### src/rtl/rx_frame_gate_pkg.sv
// rx_frame_gate_pkg: shared state encoding, counter widths and FIFO entry layout
package rx_frame_gate_pkg;
  localparam logic [1:0] IDLE      = 2'd0;
  localparam logic [1:0] WAIT_TRIG = 2'd1;
  localparam logic [1:0] CAPTURE   = 2'd2;
  localparam int OVF_CNT_W = 16;
  localparam int LAST_POS_FROM_TOP = 0;
  function automatic int cnt_w(input int frame_len);
    return frame_len > 1 ? $clog2(frame_len) : 1;
  endfunction
  function automatic int entry_w(input int dw);
    return dw + 1;
  endfunction
endpackage

### src/rtl/rx_frame_gate_if.sv
// rx_frame_gate_if: AXI-Stream sample/last/ready bundle for the framed output
interface rx_frame_gate_if #(parameter int DW = 16);
  logic [DW-1:0] tdata;
  logic          tvalid;
  logic          tlast;
  logic          tready;
  modport master(output tdata, tvalid, tlast, input tready);
  modport slave(input tdata, tvalid, tlast, output tready);
endinterface

### src/rtl/rx_sync_fifo.sv
// rx_sync_fifo: first-word-fall-through FIFO whose head sits in a registered output
module rx_sync_fifo #(
  parameter int W     = 17,
  parameter int DEPTH = 16
) (
  input  logic         clk,
  input  logic         reset_n,
  input  logic         flush,
  input  logic         wr_en,
  input  logic [W-1:0] din,
  input  logic         rd_en,
  output logic         accept,
  output logic         empty,
  output logic         valid,
  output logic [W-1:0] dout
);
  localparam int AW = $clog2(DEPTH);
  logic [W-1:0] mem [DEPTH];
  logic [AW-1:0] wr_ptr, rd_ptr, rd_n;
  logic [AW:0] count, count_n;
  logic pop;
  logic [W-1:0] head_n;
  assign empty   = count == '0;
  assign valid   = !empty;
  assign pop     = valid && rd_en;
  assign accept  = wr_en && (count != (AW+1)'(DEPTH) || pop);
  assign count_n = count + (AW+1)'(accept) - (AW+1)'(pop);
  assign rd_n    = rd_ptr + AW'(pop);
  // when nothing stays behind after the pop, the incoming word becomes the new head
  assign head_n  = count == (AW+1)'(pop) ? din : mem[rd_n];
  // storage array, written only on accepted pushes
  always_ff @(posedge clk) begin
    if (accept) mem[wr_ptr] <= din;
  end
  // pointers, occupancy and the registered head word
  always_ff @(posedge clk) begin
    if (!reset_n || flush) begin
      wr_ptr <= '0;
      rd_ptr <= '0;
      count  <= '0;
      dout   <= '0;
    end else begin
      wr_ptr <= wr_ptr + AW'(accept);
      rd_ptr <= rd_n;
      count  <= count_n;
      if (count_n != '0) dout <= head_n;
    end
  end
endmodule

### src/rtl/rx_frame_gate.sv
// rx_frame_gate: cuts a non-stallable ADC stream into triggered AXI-Stream frames
module rx_frame_gate
  import rx_frame_gate_pkg::*;
#(
  parameter int DW         = 16,
  parameter int FRAME_LEN  = 1024,
  parameter int FIFO_DEPTH = 16
) (
  input  logic                 clk,
  input  logic                 reset_n,
  input  logic signed [DW-1:0] adc_data,
  input  logic                 adc_valid,
  input  logic                 arm,
  input  logic                 abort,
  input  logic                 continuous,
  input  logic                 trig_en,
  input  logic signed [DW-1:0] trig_level,
  input  logic                 clear_ovf,
  rx_frame_gate_if.master      m,
  output logic                 busy,
  output logic                 overflow,
  output logic [OVF_CNT_W-1:0] ovf_cnt
);
  localparam int CW = cnt_w(FRAME_LEN);
  logic [1:0] state;
  logic [CW-1:0] cnt;
  logic signed [DW-1:0] prev;
  logic prev_valid, trig, last, wr_en, accept, empty;
  assign trig  = prev_valid && prev < trig_level && adc_data >= trig_level;
  assign last  = cnt == CW'(FRAME_LEN - 1);
  assign wr_en = adc_valid && !abort && (state == CAPTURE || (state == WAIT_TRIG && trig));
  assign busy  = state != IDLE || !empty;
  rx_sync_fifo #(.W(entry_w(DW)), .DEPTH(FIFO_DEPTH)) u_fifo (
    .clk(clk),
    .reset_n(reset_n),
    .flush(abort),
    .wr_en(wr_en),
    .din({last, adc_data}),
    .rd_en(m.tready),
    .accept(accept),
    .empty(empty),
    .valid(m.tvalid),
    .dout({m.tlast, m.tdata})
  );
  // capture FSM: counter only moves on accepted writes so frames are never short
  always_ff @(posedge clk) begin
    if (!reset_n) begin
      state      <= IDLE;
      cnt        <= '0;
      prev       <= '0;
      prev_valid <= 1'b0;
    end else if (abort) begin
      state      <= IDLE;
      cnt        <= '0;
      prev_valid <= 1'b0;
    end else begin
      case (state)
        IDLE: if (arm) begin
          state      <= trig_en ? WAIT_TRIG : CAPTURE;
          cnt        <= '0;
          prev_valid <= 1'b0;
        end
        WAIT_TRIG: if (adc_valid) begin
          prev       <= adc_data;
          prev_valid <= 1'b1;
          if (accept) begin
            state <= CAPTURE;
            cnt   <= CW'(1);
          end
        end
        CAPTURE: if (accept) begin
          cnt <= last ? '0 : cnt + 1'b1;
          if (last) begin
            state      <= !continuous ? IDLE : trig_en ? WAIT_TRIG : CAPTURE;
            prev_valid <= 1'b0;
          end
        end
        default: state <= IDLE;
      endcase
    end
  end
  // sticky overflow flag and saturating drop counter; clearing wins over a new drop
  always_ff @(posedge clk) begin
    if (!reset_n || clear_ovf) begin
      overflow <= 1'b0;
      ovf_cnt  <= '0;
    end else if (wr_en && !accept) begin
      overflow <= 1'b1;
      ovf_cnt  <= ovf_cnt + OVF_CNT_W'(ovf_cnt != '1);
    end
  end
endmodule

### src/flat_wrapper.sv
// flat-port wrapper written by rule: the top's interface ports become plain ports
module rx_frame_gate_flat import rx_frame_gate_pkg::*;
#(
  parameter int DW         = 16,
  parameter int FRAME_LEN  = 1024,
  parameter int FIFO_DEPTH = 16
)
  (clk, reset_n, adc_data, adc_valid, arm, abort, continuous, trig_en, trig_level, clear_ovf, busy, overflow, ovf_cnt, m_tdata, m_tvalid, m_tlast, m_tready);
  rx_frame_gate_if #(.DW(DW)) m_i ();
  input  logic clk;
  input  logic reset_n;
  input  logic signed [DW-1:0] adc_data;
  input  logic adc_valid;
  input  logic arm;
  input  logic abort;
  input  logic continuous;
  input  logic trig_en;
  input  logic signed [DW-1:0] trig_level;
  input  logic clear_ovf;
  output logic busy;
  output logic overflow;
  output logic [OVF_CNT_W-1:0] ovf_cnt;
  output wire logic [$bits(m_i.tdata)-1:0] m_tdata;
  output wire logic [$bits(m_i.tvalid)-1:0] m_tvalid;
  output wire logic [$bits(m_i.tlast)-1:0] m_tlast;
  input wire logic [$bits(m_i.tready)-1:0] m_tready;
  assign m_tdata = m_i.tdata;
  assign m_tvalid = m_i.tvalid;
  assign m_tlast = m_i.tlast;
  assign m_i.tready = m_tready;
  rx_frame_gate #(.DW(DW), .FRAME_LEN(FRAME_LEN), .FIFO_DEPTH(FIFO_DEPTH)) u_core (.clk(clk), .reset_n(reset_n), .adc_data(adc_data), .adc_valid(adc_valid), .arm(arm), .abort(abort), .continuous(continuous), .trig_en(trig_en), .trig_level(trig_level), .clear_ovf(clear_ovf), .m(m_i), .busy(busy), .overflow(overflow), .ovf_cnt(ovf_cnt));
endmodule
### config.mk
export PLATFORM = asap7
export DESIGN_NAME = rx_frame_gate_flat
export DESIGN_NICKNAME = d
export VERILOG_FILES = /design/src/rtl/rx_frame_gate_pkg.sv /design/src/rtl/rx_frame_gate_if.sv /design/src/rtl/rx_sync_fifo.sv /design/src/rtl/rx_frame_gate.sv /design/src/flat_wrapper.sv
export SDC_FILE = /design/constraint.sdc
export NUM_CORES = 1
export LEC_CHECK = 0
export ABC_AREA = 0
export BUFFER_PORTS_ARGS = -buffer_cell BUFx3_ASAP7_75t_R
export CORE_MARGIN = 2
export CORE_UTILIZATION = 45
export CORNER = TC
export DETAILED_ROUTE_END_ITERATION = 12
export PLACE_DENSITY = 0.7
export SYNTH_ARGS = -nofsm -noshare
export SYNTH_HDL_FRONTEND = slang
export SYNTH_SLANG_ARGS = --single-unit
### constraint.sdc
# times in ps, capacitances in fF
create_clock -name clk -period 715 [get_ports clk]
set_clock_uncertainty 5 [all_clocks]
set_input_delay 143 -clock clk [delete_from_list [all_inputs] [get_ports clk]]
set_output_delay 143 -clock clk [all_outputs]
set_load 2 [all_outputs]
==> impl_metrics.yaml, run 1 <==
global_route:
  grt_max_degree: 76
  grt_pass1_vias: 15834
  grt_pass1_wl_mm: 8.72
  grt_overflow: 0
  grt_usage_pct: 8.70
logic_synthesis:
  synth_top_cell_by_area: "DFFHQNx1"
  async_flop_share_pct: 0
  synth_cells: 1960
  syn_nets: 2002
  synth_area_sq_um: 254
  synth_area_per_cell_sq_um: 0.129
  yosys-top-cells-area: "DFFHQNx1, OA21x2, NAND2x1, AO21x1, AND3x1"
  yosysUniqueCellTypes: 44
  seq_area_frac_synth_pct: 40.0
  synth_seq_cells: 348
  ys.flop_type: "DFFHQNx1"
  yosysWarnings: 1
  synthTopCellsByCount: "DFFHQNx1, OA21x2, NAND2x1, AO21x1, AND3x1"
  yosys.area.top_type_share_pct: 40.0
  yosysMostFrequentCell: "DFFHQNx1"
floorplanning:
  die-width_um: 27.7
  initial_core_util_pct: 45.6
  num_rows: 87
  fp.dieH_um: 27.7
  fp.dieArea_sq_um: 769
  io-pin-count: 77
  fp.coreArea_sq_um: 556
route:
  antenna_left: 0
  first_pass_iters: 4
  routed_wirelength_mm: 5.78
  drt_iter0_drc: 444
  wire_per_inst_um: 2.71
  route.vias.total: 17795
  viasPerCell: 8.33
  drc: 0
clocking:
  clk_latency_ps: 96
  cts.sinks: 348
  path_clk_slew_ps: 16
  cts_setup_buffers: 0
  hold_buffers: 0
  h-tree-depth: 1
  ctsLongestPathBuffers: 3
  ctsResizeCount: 0
  cts_tree: "done"
  cts_buffers: 20
  ctsRootBufferMaster: "BUFx8"
final_layout:
  n_antenna_cell: 0
  multi_input_area_sq_um: 135
  utilization_pct: 48.1
  fill_cells: 2638
  drive_above_1_share_pct: 32.3
  area_delta_synth_final_pct: 5.28
  area.sequential_sq_um: 101
  fin_nets: 1989
worst_setup_path:
  r2r-end: "u_core.u_fifo.dout[15]"
  rrSetupSlack_ps: 86
  reg2reg_from: "u_core.prev[13]"
  path_class: "flop to flop"
  cp-end-kind: "flop"
  critPathRequiredTime_ps: 793
  arrival_ps: 707
  r2r_cells: 20
  worst_setup_path_start_kind: "flop"
  crit_path_max_fanout: 13
outcome:
  status: "finished clean"
placed_design:
  numPortBuffers: 76
  dp_hpwl_mm: 3.70
  gp_congestion: 0.570
timing:
  period_needed_ps: 629
  final_max_slew_viol_count: 0
  final-setup-viol-count: 0
  worst_pin_slew_ps: 273
  period_share_pct: 88.0
  slew_headroom_pct: 14.7
  tns_ps: 0
  rsz0062_at_grt: "no"
  fmax_mhz: 1590
  finalHoldViolCount: 0
hold_path:
  hold_start: "u_core.overflow"
  hold_class: "flop to flop"
  whs_path_depth: 1
  holdPathEnd: "u_core.overflow"
pwr:
  powerDensity_nw_per_um2: 7490
  peakVddDrop_uv: 5670
  leakagePower_nw: 272
run:
  drv_cap: 0
where the power goes:
| part | internal, mW | switching, mW |
|---|---|---|
| Sequential | 0.622 | 0.0206 |
| Combinational | 0.371 | 0.506 |
| Clock | 0.267 | 0.213 |
layer usage:
metal	vias up	global-route usage, %	share of wire (%)	wire length [um]
M3	1059	17.4	47	2710
M1	6743	-	-	-
M7	-	0	0	0
M4	86	1.93	10	586
M5	0	1.20	2.2	127
M2	9907	21.6	41	2360
M6	0	0	0	0
kinds of logic (layout without fill, tap and decap cells):
| logic type | Yosys count | in the layout | synth area share, % |
|---|---|---|---|
| and+or+nand+nor | 701 | 701 | 24.8 |
| buffers and inverters | 252 | 253 | 6.75 |
| AOI/OAI and AO/OA | 624 | 624 | 26.3 |
| adders and majority gates | 3 | 3 | 0.184 |
| DFF | 348 | 348 | 40.0 |
| xor gates and xnor gates | 32 | 32 | 2.03 |
state kept, by name, indices dropped and copies added (netlist names):
name and flops:
u_core.overflow 1, u_core.u_fifo.dout 17, u_core.u_fifo.mem 272, u_core.cnt 10
u_core.state 2, u_core.prev 16, u_core.ovf_cnt 16, u_core.u_fifo.rd_ptr 4
u_core.prev_valid 1, u_core.u_fifo.wr_ptr 4, u_core.u_fifo.count 5
worst max-delay path by stage:
stage / startpoint / end / slack [ps] / cells after the start
CTS: u_core.prev[15] / u_core.u_fifo.dout[15] / 86 / 20
detailed placement: trig_level[13] / u_core.u_fifo.dout[15] / 7 / 21
finish: u_core.prev[13] / u_core.u_fifo.dout[15] / 86 / 20
global route: u_core.prev[15] / u_core.u_fifo.dout[15] / 70 / 20
global placement: trig_level[13] / u_core.u_fifo.dout[15] / 14 / 21
floorplan: trig_level[2] / u_core.u_fifo.dout[10] / 28 / 20
cell type report:
| type | count | share of cell area, % |
|---|---|---|
| well taps | 174 | 1.90 |
| clock buffers | 30 | 3.29 |
| repair buffers | 134 | 4.57 |
| multi-input cells | 1360 | 50.6 |
| clock inverters | 6 | 0.306 |
| flip-flops and latches | 348 | 38.0 |
| inverters | 83 | 1.36 |
stage by stage:
stage          setup slack [ps]  power (mW)  hold WS, ps  area, sq um  cells
2_1_floorplan              27.5        1.39         47.4          254   1960
3_3_place_gp               13.6        1.52         49.4          257   2099
3_5_place_dp               6.84        1.53         49.3          257   2099
4_1_cts                    86.4        2.00         49.3          267   2135
5_1_grt                    69.6        2.06         50.3          267   2135
6_report                   85.7        2.00         48.9          267   2135
critical path: stages, from the launching register on:
cell	delay [ps]
DFFHQNx1	70
XNOR2x2	43
OR4x1	44
AO21x1	25
OA211x2	42
OA21x2	27
OA21x2	18
AO21x1	25
NAND2x1	17
FAx1	27
XOR2x2	43
NAND2x1	11
OA211x2	40
OA21x2	26
NAND2x1	12
AOI211x1	15
AO21x1	29
BUFx6f	23
NAND2x2	21
BUFx6f	30
AOI211x1	20
placed cells by master (no fill, tap or decap), types with 2 or more instances in the layout:
master and instances:
XNOR2x2 26, AO21x1 174, AOI21x1 14, OR5x1 3, MAJx2 2, OA21x2 266, AOI22x1 3, XOR2x2 5
BUFx4f 3, AO221x1 25, AO21x2 13, OAI21x1 12, AO22x1 13, AOI211x1 22, DFFHQNx1 348, INVx1 83
OA22x2 6, OA211x2 65, AO211x2 2, AND2x2 50, AND3x1 144, OR4x1 20, BUFx16f 17, NOR2x1 82
BUFx3 126, AO32x1 4, OR3x1 88, NAND2x1 263, OAI22x1 2, INVx3 3, BUFx24 5, OR2x2 21
NAND2x2 4, BUFx8 3, AND4x1 20, NOR3x1 2, BUFx6f 8
(Power assumes the default switching activity.)
==> run 2: changes to the inputs <==
- CORE_UTILIZATION: 45 -> 40
- PLACE_DENSITY: 0.7 -> 0.65
==> run 2 against run 1 <==
Clock power barely moved. Sequential cell count did not move. Total power fell by 0.29%. Count of clock-buffer cells in the layout rose by 5. Register-to-register slack got worse by 20 ps. Die area rose by 11%. Sequential share of layout area fell by 0.29 points. Maximum frequency fell by 3.1%. Cell area rose by 0.76%. Critical path type unchanged. Largest cell class unchanged.
==> impl_metrics.yaml, run 2 (synthesis gave the netlist of run 1 again) <==
run:
  drv_cap: 0
final_layout:
  largest_registers: "u_core.u_fifo.mem (272), u_core.u_fifo.dout (17)"
  drive_above_1_share_pct: 32.5
  largest_reg_flops: 272
  layout_commonest_cell: "DFFHQNx1"
  n_antenna_cell: 0
  fill_cells: 2898
  stdcell_count: 2197
  regMostFlops: "u_core.u_fifo.mem"
  area.sequential_sq_um: 101
  fin_nets: 1994
  multi_input_area_sq_um: 135
  final_cell_mix: "DFFHQNx1, OA21x2, NAND2x1"
  utilization_pct: 43.1
  area_delta_synth_final_pct: 6.08
clocking:
  cts_buffers: 20
  cts_tree: "done"
  cts_setup_buffers: 0
  ctsLongestPathBuffers: 3
  h-tree-depth: 1
  ctsResizeCount: 0
  ctsRootBufferMaster: "BUFx8"
  hold_buffers: 0
  path_clk_slew_ps: 16
  clk_latency_ps: 90
  cts.sinks: 348
route:
  wire_per_inst_um: 2.68
  viasPerCell: 8.13
  drc: 0
  wl_m3_mm: 2.78
  drt_iter0_drc: 373
  antenna_left: 0
  wl_m2_mm: 2.39
  dr_wl_m4_um: 604
  first_pass_iters: 5
  route.vias.total: 17866
  routed_wirelength_mm: 5.90
timing:
  slew_headroom_pct: 15.8
  tns_ps: 0
  period_needed_ps: 649
  hold-worst-slack_ps: 50.7
  rsz0062_at_grt: "no"
  period_share_pct: 90.8
  fmax_mhz: 1540
  worst_pin_slew_ps: 269
  final_max_slew_viol_count: 0
  finalHoldViolCount: 0
  final-setup-viol-count: 0
worst_setup_path:
  critPathRequiredTime_ps: 790
  path_class: "flop to flop"
  worst_setup_path_start_kind: "flop"
  crit_path_max_fanout: 8
  arrival_ps: 724
  cp-end-kind: "flop"
hold_path:
  hold_class: "flop to flop"
floorplanning:
  initial_core_util_pct: 40.7
  fp.coreArea_sq_um: 624
  fp.dieH_um: 29.2
  io-pin-count: 77
  num_rows: 92
  die-width_um: 29.2
  fp.dieArea_sq_um: 851
pwr:
  peakVddDrop_uv: 5240
  powerDensity_nw_per_um2: 7410
  leakagePower_nw: 273
  total_power_mw: 1.99
global_route:
  grt_pass1_wl_mm: 8.81
  grt_pass1_vias: 15549
  grt_usage_pct: 7.93
  grt_overflow: 0
  grt_max_degree: 106
placed_design:
  numPortBuffers: 76
  dp_hpwl_mm: 3.74
  dp_cells: 2161
  gp_congestion: 0.567
outcome:
  status: "finished clean"
-- run 2: cell types whose count changed in the layout (fill, tap and decap cells not counted) --
cell        before  now
BUFx3          126  133
BUFx4f           3    6
BUFx6f           8    5
INVx3            3    1
BUFx10           1    2
BUFx16f         17   18
BUFx2            1    2
CKINVDCx11       1    0
INVx5            1    0
INVx6            1    0
-- run 2: final cells by class --
type,count,share of cell area (%)
repair buffers,139,4.76
inverters,83,1.35
flip-flops and latches,348,37.7
clock inverters,1,0.0271
multi-input cells,1360,50.2
well taps,231,2.50
clock buffers,35,3.46
-- run 2: report_power, final --
part / switching, mW / internal, mW
Sequential: 0.0214 / 0.623
Combinational: 0.503 / 0.369
Clock: 0.205 / 0.273
-- run 2: metal layers --
layer / up-vias / track usage, % / share of wire, %
M6: 0 / 0 / 0
M2: 9987 / 19.6 / 41
M4: 97 / 1.79 / 10
M1: 6753 / - / -
M7: - / 0 / 0
M5: 2 / 1.21 / 2.0
M3: 1027 / 15.8 / 47
-- run 2: metrics by stage --
stage	setup WS, ps	instance area, sq um
floorplan	27.5	254
global placement	-3.29	260
detailed placement	-11.0	260
CTS	68.0	269
global route	46.9	269
finish	65.7	269
-- run 2: path summary, 6_finish.rpt --
| kind | start | endpoint | slack [ps] | depth (start not counted) |
|---|---|---|---|---|
| worst min-delay path | u_core.overflow | u_core.overflow | 51 | 1 |
| worst max register to register | u_core.prev[13] | u_core.u_fifo.dout[9] | 66 | 19 |
| worst max-delay path | u_core.prev[13] | u_core.u_fifo.dout[9] | 66 | 19 |
| worst min register to register | u_core.overflow | u_core.overflow | 51 | 1 |
-- run 2: worst max-delay path, cell delays in order (launching register included) --
cell and delay (ps):
DFFHQNx1 70, XNOR2x2 44, OR4x1 45, AO21x1 25, OA211x2 43, OA21x2 28, OA21x2 18, AO21x1 25
NAND2x1 16, FAx1 34, XOR2x2 46, NAND2x1 11, OA211x2 40, OA21x2 27, NAND2x1 12, AOI211x1 15
AO21x1 39, BUFx6f 28, AO221x1 30, OA211x2 36
